`config.mk`:
```
export PLATFORM = ihp-sg13g2
export DESIGN_NAME = execute_stage
export DESIGN_NICKNAME = d
export VERILOG_FILES = /design/src/rtl/execute_stage.sv
export SDC_FILE = /design/constraint.sdc
export NUM_CORES = 1
export LEC_CHECK = 0
export BUFFER_PORTS_ARGS = -buffer_cell sg13g2_buf_2
export CORE_MARGIN = 20
export CORE_UTILIZATION = 45
export DETAILED_ROUTE_END_ITERATION = 16
export PLACE_DENSITY = 0.69
export SYNTH_ARGS = -nofsm -noshare
export SYNTH_HDL_FRONTEND = slang
export SYNTH_SLANG_ARGS = --single-unit
```
`constraint.sdc`:
```
create_clock -name clock -period 2.5 [get_ports clock]
set_input_delay 0 -clock clock [delete_from_list [all_inputs] [get_ports clock]]
set_output_delay 0 -clock clock [all_outputs]
set_load 0.01 [all_outputs]
```
`src/rtl/execute_stage.sv`:
```
// LC-3 execute stage: ALU, address adder, dr/NZP decode, registered for mem/writeback/controller.
// Latency 1 cycle from IR/VSR inputs to registered outputs; sr1/sr2 are combinational.
// Backpressure: enable_execute=0 holds outputs, but clears NZP and exec_valid. Optional macro: EXECUTE_BYPASS_EN.
module execute_stage #(
  parameter int DATA_W = 16
) (
  input  logic              clock,
  input  logic              reset,
  input  logic              enable_execute,
  input  logic [15:0]       IR,
  input  logic [DATA_W-1:0] npc_in,
  input  logic [5:0]        E_control,
  input  logic [1:0]        W_Control_in,
  input  logic              Mem_Control_in,
  input  logic [DATA_W-1:0] VSR1,
  input  logic [DATA_W-1:0] VSR2,
`ifdef EXECUTE_BYPASS_EN
  input  logic              bypass_alu_1,
  input  logic              bypass_alu_2,
`endif
  output logic [2:0]        sr1,
  output logic [2:0]        sr2,
  output logic [DATA_W-1:0] aluout,
  output logic [DATA_W-1:0] pcout,
  output logic [2:0]        dr,
  output logic [DATA_W-1:0] M_Data,
  output logic [2:0]        NZP,
  output logic [15:0]       IR_Exec,
  output logic [1:0]        W_Control_out,
  output logic              Mem_Control_out,
  output logic              exec_valid
);

  logic [3:0]        opcode;
  logic [1:0]        alu_op;
  logic [1:0]        pcsel1;
  logic              pcsel2;
  logic              op2sel;
  logic [DATA_W-1:0] vsr1_eff, vsr2_eff, op2, alu_res, addr1, addr2;
  logic [2:0]        dr_new, nzp_new;

  logic [DATA_W-1:0] aluout_q, aluout_d, pcout_q, pcout_d, m_data_q, m_data_d;
  logic [2:0]        dr_q, dr_d, nzp_q, nzp_d;
  logic [15:0]       ir_exec_q, ir_exec_d;
  logic [1:0]        w_control_q, w_control_d;
  logic              mem_control_q, mem_control_d;
  logic              exec_valid_q, exec_valid_d;

  assign opcode = IR[15:12];
  assign alu_op = E_control[5:4];
  assign pcsel1 = E_control[3:2];
  assign pcsel2 = E_control[1];
  assign op2sel = E_control[0];

  // Register-file source addresses; stores read their data register through sr2
  always_comb begin
    sr1 = IR[8:6];
    if (opcode == 4'b0011 || opcode == 4'b0111 || opcode == 4'b1011) sr2 = IR[11:9];
    else                                                             sr2 = IR[2:0];
  end

  // Operand selection, with optional forwarding of the previous ALU result
  always_comb begin
`ifdef EXECUTE_BYPASS_EN
    vsr1_eff = bypass_alu_1 ? aluout_q : VSR1;
    vsr2_eff = bypass_alu_2 ? aluout_q : VSR2;
`else
    vsr1_eff = VSR1;
    vsr2_eff = VSR2;
`endif
    op2 = op2sel ? vsr2_eff : {{(DATA_W-5){IR[4]}}, IR[4:0]};
  end

  // ALU and address adder; both wrap modulo 2^DATA_W
  always_comb begin
    case (alu_op)
      2'd0:    alu_res = vsr1_eff + op2;
      2'd1:    alu_res = vsr1_eff & op2;
      2'd2:    alu_res = ~vsr1_eff;
      default: alu_res = '0;
    endcase
    addr1 = pcsel2 ? npc_in : vsr1_eff;
    case (pcsel1)
      2'd0:    addr2 = {{(DATA_W-11){IR[10]}}, IR[10:0]};
      2'd1:    addr2 = {{(DATA_W-9){IR[8]}}, IR[8:0]};
      2'd2:    addr2 = {{(DATA_W-6){IR[5]}}, IR[5:0]};
      default: addr2 = '0;
    endcase
  end

  // Destination register and branch mask from the opcode; unknown opcodes give 0
  always_comb begin
    dr_new  = 3'd0;
    nzp_new = 3'd0;
    case (opcode)
      4'b0001, 4'b0101, 4'b1001, 4'b0010,
      4'b0110, 4'b1010, 4'b1110: dr_new = IR[11:9];
      default:                   dr_new = 3'd0;
    endcase
    if (opcode == 4'b0000)      nzp_new = IR[11:9];
    else if (opcode == 4'b1100) nzp_new = 3'b111;
  end

  // Next-state: load on enable; on stall hold, except NZP/exec_valid drop so a branch fires once
  always_comb begin
    aluout_d      = aluout_q;
    pcout_d       = pcout_q;
    m_data_d      = m_data_q;
    dr_d          = dr_q;
    ir_exec_d     = ir_exec_q;
    w_control_d   = w_control_q;
    mem_control_d = mem_control_q;
    nzp_d         = 3'd0;
    exec_valid_d  = 1'b0;
    if (enable_execute) begin
      aluout_d      = alu_res;
      pcout_d       = addr1 + addr2;
      m_data_d      = vsr2_eff;
      dr_d          = dr_new;
      ir_exec_d     = IR;
      w_control_d   = W_Control_in;
      mem_control_d = Mem_Control_in;
      nzp_d         = nzp_new;
      exec_valid_d  = 1'b1;
    end
  end

  // State registers with synchronous active-low reset overriding enable
  always_ff @(posedge clock) begin
    if (!reset) begin
      aluout_q      <= '0;
      pcout_q       <= '0;
      m_data_q      <= '0;
      dr_q          <= '0;
      nzp_q         <= '0;
      ir_exec_q     <= '0;
      w_control_q   <= '0;
      mem_control_q <= 1'b0;
      exec_valid_q  <= 1'b0;
    end else begin
      aluout_q      <= aluout_d;
      pcout_q       <= pcout_d;
      m_data_q      <= m_data_d;
      dr_q          <= dr_d;
      nzp_q         <= nzp_d;
      ir_exec_q     <= ir_exec_d;
      w_control_q   <= w_control_d;
      mem_control_q <= mem_control_d;
      exec_valid_q  <= exec_valid_d;
    end
  end

  assign aluout          = aluout_q;
  assign pcout           = pcout_q;
  assign M_Data          = m_data_q;
  assign dr              = dr_q;
  assign NZP             = nzp_q;
  assign IR_Exec         = ir_exec_q;
  assign W_Control_out   = w_control_q;
  assign Mem_Control_out = mem_control_q;
  assign exec_valid      = exec_valid_q;

endmodule
```
==> summary.txt, run 1 <==
status - complete, but fails checks
violated checks - fanout limit
crit-path max cell delay - 360 ps
Synthesis Warnings - 1
Routed wire per std cell - 26.3 µm
FF-to-FF setup slack - 1690 ps
RSZ-0062 raised after global routing - no
HPWL Detailed - 23.0 mm
initial antenna violation count - 0
vias in the first global route - 6239
highest routing layer actually used - Metal5
max-fanout violation count - 1
IO Pins - 156
Area Growth Syn to Fin - 30.5%
Vias - 6452
Seq/Total Area, Yosys - 0.343
Core Region - 22500 µm²
Largest delay share family, worst path - compound AO/OA/AOI/OAI gates
dominant cells by area after synthesis - dfrbpq_1 (34%), a21oi_1 (9.5%), nand2_1 (8.8%), o21ai_1 (7.3%), nor2_1 (5.0%)
TritonCTS clock tree - done
ant diodes - 0
global route total overflow - 0
fin crit share - 0.767
Synth Flop Type - dfrbpq_1
routed length on Metal4 - 1.02 mm
Pins Over Slew Limit - 0
Worst setup EP type - flip-flop
ANT nets after route - 0
Crit Path Class - primary input to flip-flop
tap cells - 0
syn_area_per_cell - 13.0 µm²
VDD IR-drop max - 0.0120 V
Sink Count - 74
worst path cell trace - dlygate4sd3_1 > buf_2 > mux2_1 > a22oi_1 > nand3_1 > and2_1 > o21ai_1 > a21o_1 > a21oi_1 > or4_1 > a21oi_1 > a21oi_1
Synth top area share - 0.343
CP required - 2670 ps
DR WL Metal3 - 12.8 mm
Reg clk slew, reported paths - 30 ps
most frequent cell after synthesis - nand2_1
Hold/Removal Path Class - primary input to flip-flop
Leak - 627 nW
Placed Area - 12300 µm²
Via density - 5.87
TritonRoute pass-1 iters - 5
Syn Inst Count - 813
switching power - 855 µW
Final setup viols - 0
fmax - 521 MHz
xor-xnor portion of the synthesized cell area - 0.0247
DRC - 0
H-tree levels - 4
gr usage total - 0.103
CP max-delay cell - dlygate4sd3_1
cell area power density - 276 nW/µm²
row count - 39
Die Y - 193 µm
CTS Buf Count - 17
die width - 193 µm
Metal2 wire length - 15.1 mm
Setup Skew - 0 ps
Switching Fraction - 0.225
layout net count - 1172
Cell Int Power - 2.95 mW
most frequent CP cell - a21oi_1
Initial Util - 0.470
Seq pwr share - 0.452
post-synthesis mux area share - 0.0416
Distinct cells, synth - 36
Initial DRC Count - 328
share of cells above drive strength 1 - 0.168
Final min period - 1920 ps
Hold Fails Final Rpt - 0
Critical path buffers and inverters - 2
Startpoint Class - primary input
largest family of logic cells by synthesized area - simple AND/OR/NAND/NOR gates
Clk network pwr share - 0.367
Clk Latency, worst-skew pair - 300 ps
DIE AREA - 37300 µm²
Simple-Gate Fraction of Synth Area - 0.276
Compound-Gate Fraction of Synth Area - 0.238
PortBufs - 155
Seq cells post-synth - 74
Sum Neg Setup Slack - 0 ps
worst-case clock buffer depth - 2
worst slew pin tran - 327 ps
fillers - 1244
drt total wl - 28.9 mm
GPL Wtd Cong - 0.540
Synth top cells by count - nand2_1 (128), a21oi_1 (111), o21ai_1 (85), dfrbpq_1 (74), nor2_1 (73)
final instance area - 13800 µm²
first-pass GRT wire length - 43.0 mm
Post-Syn Area - 10600 µm²
crit path DAT - 2090 ps
largest net degree at the start of global routing - 17
Synth area leader - dfrbpq_1
root buf cell - buf_8
max_cap viols - 0
Slew headroom - 0.869
Combinational Power Share - 0.180
CP Max Fanout - 8
-- routing by layer --
layer   up-vias  global-route usage
Metal1     3370                   -
Metal2     2916               0.260
Metal5        -                   0
Metal4        6             0.00133
Metal3      160               0.161
-- sequential cells by signal, summed over array words and instances, names as in the netlist --
register,cells
IR_Exec,16
M_Data,16
aluout,16
pcout,16
NZP,3
dr,3
W_Control_out,2
Mem_Control_out,1
exec_valid,1
-- final cells by class --
class | count | area (µm²) | area share
Clock buffer | 17 | 749 | 0.0544
Clock inverter | 6 | 32.7 | 0.00237
Multi-Input combinational cell | 639 | 6140 | 0.445
Timing Repair Buffer | 256 | 2520 | 0.183
Inverter | 34 | 185 | 0.0134
Sequential cell | 74 | 3630 | 0.263
Tie cell | 74 | 537 | 0.0390
-- logic make-up after synthesis --
logic type | count (synthesis)
other | 1
buffers and inverters | 99
and+or+nand+nor | 343
xor gates and xnor gates | 18
muxes | 24
DFF | 74
AOI/OAI and AO/OA | 254
-- tightest hold or removal path, cell delays in order --
cell,delay (ps)
buf_2,110
nand2_1,130
inv_1,50
-- worst paths after layout --
kind / end / depth (start not counted) / startpoint
setup / recovery: aluout[14] / 12 / IR[0]
hold / removal: exec_valid / 3 / enable_execute
setup reg to reg: aluout[8] / 4 / aluout[8]
hold reg to reg: M_Data[0] / 2 / M_Data[0]
-- timing repair --
action / in CTS / in global routing
hold endpoints to repair: 42 / 0
setup buffers: 0 / 0
hold buffers: 42 / 0
endpoints found under the setup margin: 0 / 0
gates resized for setup: 0 / 0
-- power by group through the flow --
stage | logic (mW) | registers (mW) | clock network [mW]
6_report | 0.686 | 1.72 | 1.40
5_1_grt | 0.756 | 1.73 | 1.48
3_5_place_dp | 0.641 | 1.73 | 0
2_1_floorplan | 0.417 | 1.74 | 0
3_3_place_gp | 0.636 | 1.73 | 0
4_1_cts | 0.681 | 1.72 | 1.42
-- stage by stage --
stage / cells / hold WS [ps] / util / total power [mW] / setup WS (ps)
after detailed placement: 1035 / 157 / 0.547 / 2.38 / 475
after global placement: 1035 / 156 / 0.547 / 2.37 / 560
final: 1100 / 26.1 / 0.613 / 3.80 / 582
after global routing: 1100 / 53.1 / 0.613 / 3.96 / 412
after CTS: 1100 / 19.7 / 0.613 / 3.82 / 619
after floorplan: 886 / 66.9 / - / 2.16 / 895
-- placed cells by master, fill, tap and decap left out --
cell type | Yosys | layout
mux2_2 | 2 | 2
nor4_1 | 8 | 8
nand3_1 | 31 | 31
xnor2_1 | 17 | 17
or3_1 | 4 | 4
nand2_2 | 1 | 1
and4_1 | 5 | 5
o21ai_1 | 85 | 85
a22oi_1 | 16 | 16
dfrbpq_1 | 74 | 74
a21oi_2 | 3 | 3
a21o_1 | 24 | 24
and3_1 | 4 | 4
dlygate4sd3_1 | 0 | 42
nand4_1 | 7 | 7
a221oi_1 | 14 | 14
a21oi_1 | 111 | 111
or4_1 | 1 | 1
nand2b_1 | 8 | 8
nor4_2 | 4 | 4
and2_1 | 15 | 15
buf_1 | 44 | 59
mux2_1 | 22 | 22
xor2_1 | 1 | 1
tiehi | 1 | 74
buf_8 | 4 | 1
a21o_2 | 1 | 1
buf_2 | 9 | 155
nor2b_1 | 13 | 13
nand3b_1 | 7 | 7
nand2_1 | 128 | 128
buf_16 | 0 | 16
nor2_1 | 73 | 73
inv_1 | 34 | 40
nor2_2 | 2 | 2
nor3_1 | 23 | 23
or2_1 | 9 | 9
Power figures use the tool's default switching activity.
==> run 2: changes to the inputs <==
clock period = 1.85 ns   (was 2.5 ns; I/O delays follow)
==> run 2 against run 1 <==
The flow still finishes with violations (fanout limit); first-iteration DRC count down 7.3%; largest cell class unchanged; power rose by 35%; critical path type unchanged; wire length shrank 2.3%; die area stayed put; global-route usage down 0.16 points; critical path depth increased by 1; worst hold slack got worse by 7.8 ps; final area up 0.92%.
==> summary.txt, run 2 (same netlist as run 1, synthesis figures left out) <==
CP Max Fanout - 8
global route total overflow - 0
Reg clk slew, reported paths - 30 ps
Worst Setup SP - IR[2]
Metal2 wire length - 14.5 mm
Die Y - 193 µm
tap cells - 0
cell area power density - 369 nW/µm²
IO Pins - 156
Vias - 6496
max_cap viols - 0
routed length on Metal4 - 1.01 mm
Hold Fails Final Rpt - 0
Sink Count - 74
Largest delay share family, worst path - buffers and inverters
Hold/Removal Path Class - primary input to flip-flop
H-tree levels - 4
share of cells above drive strength 1 - 0.171
CTS Buf Count - 17
Pins Over Slew Limit - 0
Clk network pwr share - 0.365
CP max-delay cell - dlygate4sd3_1
Area Growth Syn to Fin - 31.7%
crit-path max cell delay - 360 ps
DIE AREA - 37300 µm²
layout net count - 1189
fmax - 579 MHz
initial antenna violation count - 0
status - complete, but fails checks
die width - 193 µm
Initial DRC Count - 304
Initial Util - 0.470
Crit Path Class - primary input to flip-flop
HPWL Detailed - 22.6 mm
RSZ-0062 raised after global routing - no
reg2reg start - aluout[8]
Seq pwr share - 0.453
CP required - 2030 ps
Setup Skew - 0 ps
DR WL Metal3 - 12.7 mm
worst-case clock buffer depth - 2
most frequent cells in the layout - buf_2 (157), nand2_1 (128), a21oi_1 (111), o21ai_1 (85), buf_1 (75)
hold_sp - VSR1[13]
Sum Neg Setup Slack - 0 ps
Cell Int Power - 3.99 mW
gr usage total - 0.101
violated checks - fanout limit
Via density - 5.82
commonest non-fill, non-tap cell in the layout - buf_2
drt total wl - 28.2 mm
max-fanout violation count - 1
DRC - 0
VDD IR-drop max - 0.0146 V
Final min period - 1730 ps
row count - 39
Routed wire per std cell - 25.3 µm
Critical path buffers and inverters - 3
Startpoint Class - primary input
root buf cell - buf_8
worst slew pin tran - 324 ps
largest net degree at the start of global routing - 17
Slew headroom - 0.871
switching power - 1.14 mW
worst path cell trace - dlygate4sd3_1 > buf_2 > mux2_2 > a22oi_1 > nand3_1 > buf_1 > and4_1 > o21ai_1 > a21oi_2 > a21oi_1 > mux2_1 > nand4_1 > nand2_1
vias in the first global route - 6414
TritonCTS clock tree - done
Leak - 617 nW
first-pass GRT wire length - 42.8 mm
ant diodes - 0
PnR Total Power - 5.13 mW
Placed Area - 12500 µm²
Combinational Power Share - 0.183
crit path DAT - 1910 ps
Core Region - 22500 µm²
Final setup viols - 0
TritonRoute pass-1 iters - 5
final instance area - 13900 µm²
ANT nets after route - 0
Clk Latency, worst-skew pair - 300 ps
GPL Wtd Cong - 0.531
fin crit share - 0.933
Switching Fraction - 0.222
Worst setup EP type - flip-flop
PortBufs - 155
run 2: cell types whose count changed in the layout (fill, tap and decap cells not counted), sizes merged:
cell         change
dlygate4sd3      -2
buf             +19
run 2: worst paths after layout:
path,end,slack (ps),cells past startpoint
setup reg to reg,aluout[8],1160,4
setup / recovery,aluout[8],120,13
hold reg to reg,pcout[9],300,2
hold / removal,aluout[13],20,3
run 2: final cells by class:
| cell class | instances | area, µm² |
|---|---|---|
| fillers | 1251 | 8590 |
| tie cells | 74 | 537 |
| multi-input cells | 639 | 6150 |
| clock buffers | 17 | 749 |
| clock inverters | 6 | 32.7 |
| flip-flops and latches | 74 | 3630 |
| repair buffers | 273 | 2640 |
| inverters | 34 | 185 |
run 2: routing by layer:
| metal | up-vias | part of all wire | GRT usage |
|---|---|---|---|
| Metal4 | 7 | 0.036 | 0.00145 |
| Metal1 | 3407 | - | - |
| Metal2 | 2911 | 0.51 | 0.253 |
| Metal5 | - | 0.00089 | 0 |
| Metal3 | 171 | 0.45 | 0.161 |
run 2: worst min-delay path: stages:
cell and delay (ps):
buf_2 90, o21ai_1 90, a21o_1 110
run 2: timing repair:
action / CTS / global route
setup endpoints to repair: 0 / 6
hold buffers: 40 / 0
gates resized for setup: 0 / 4
hold endpoints to repair: 43 / 0
setup buffers: 0 / 1
run 2: power groups by stage:
stage               combinational (mW)  clock [mW]  sequential, mW
floorplan                        0.564           0            2.36
finish                           0.938        1.87            2.32
global placement                 0.870           0            2.34
detailed placement               0.876           0            2.34
CTS                              0.930        1.91            2.32
global route                      1.04        1.97            2.33
run 2: per-stage QoR:
stage	hold slack [ps]	worst slack, ps	cells	util
6_report	18.4	123	1117	0.618
2_1_floorplan	66.9	245	886	-
3_3_place_gp	158	61.7	1053	0.553
5_1_grt	32.1	2.56	1117	0.618
3_5_place_dp	159	34.0	1053	0.553
4_1_cts	3.72	98.5	1116	0.617
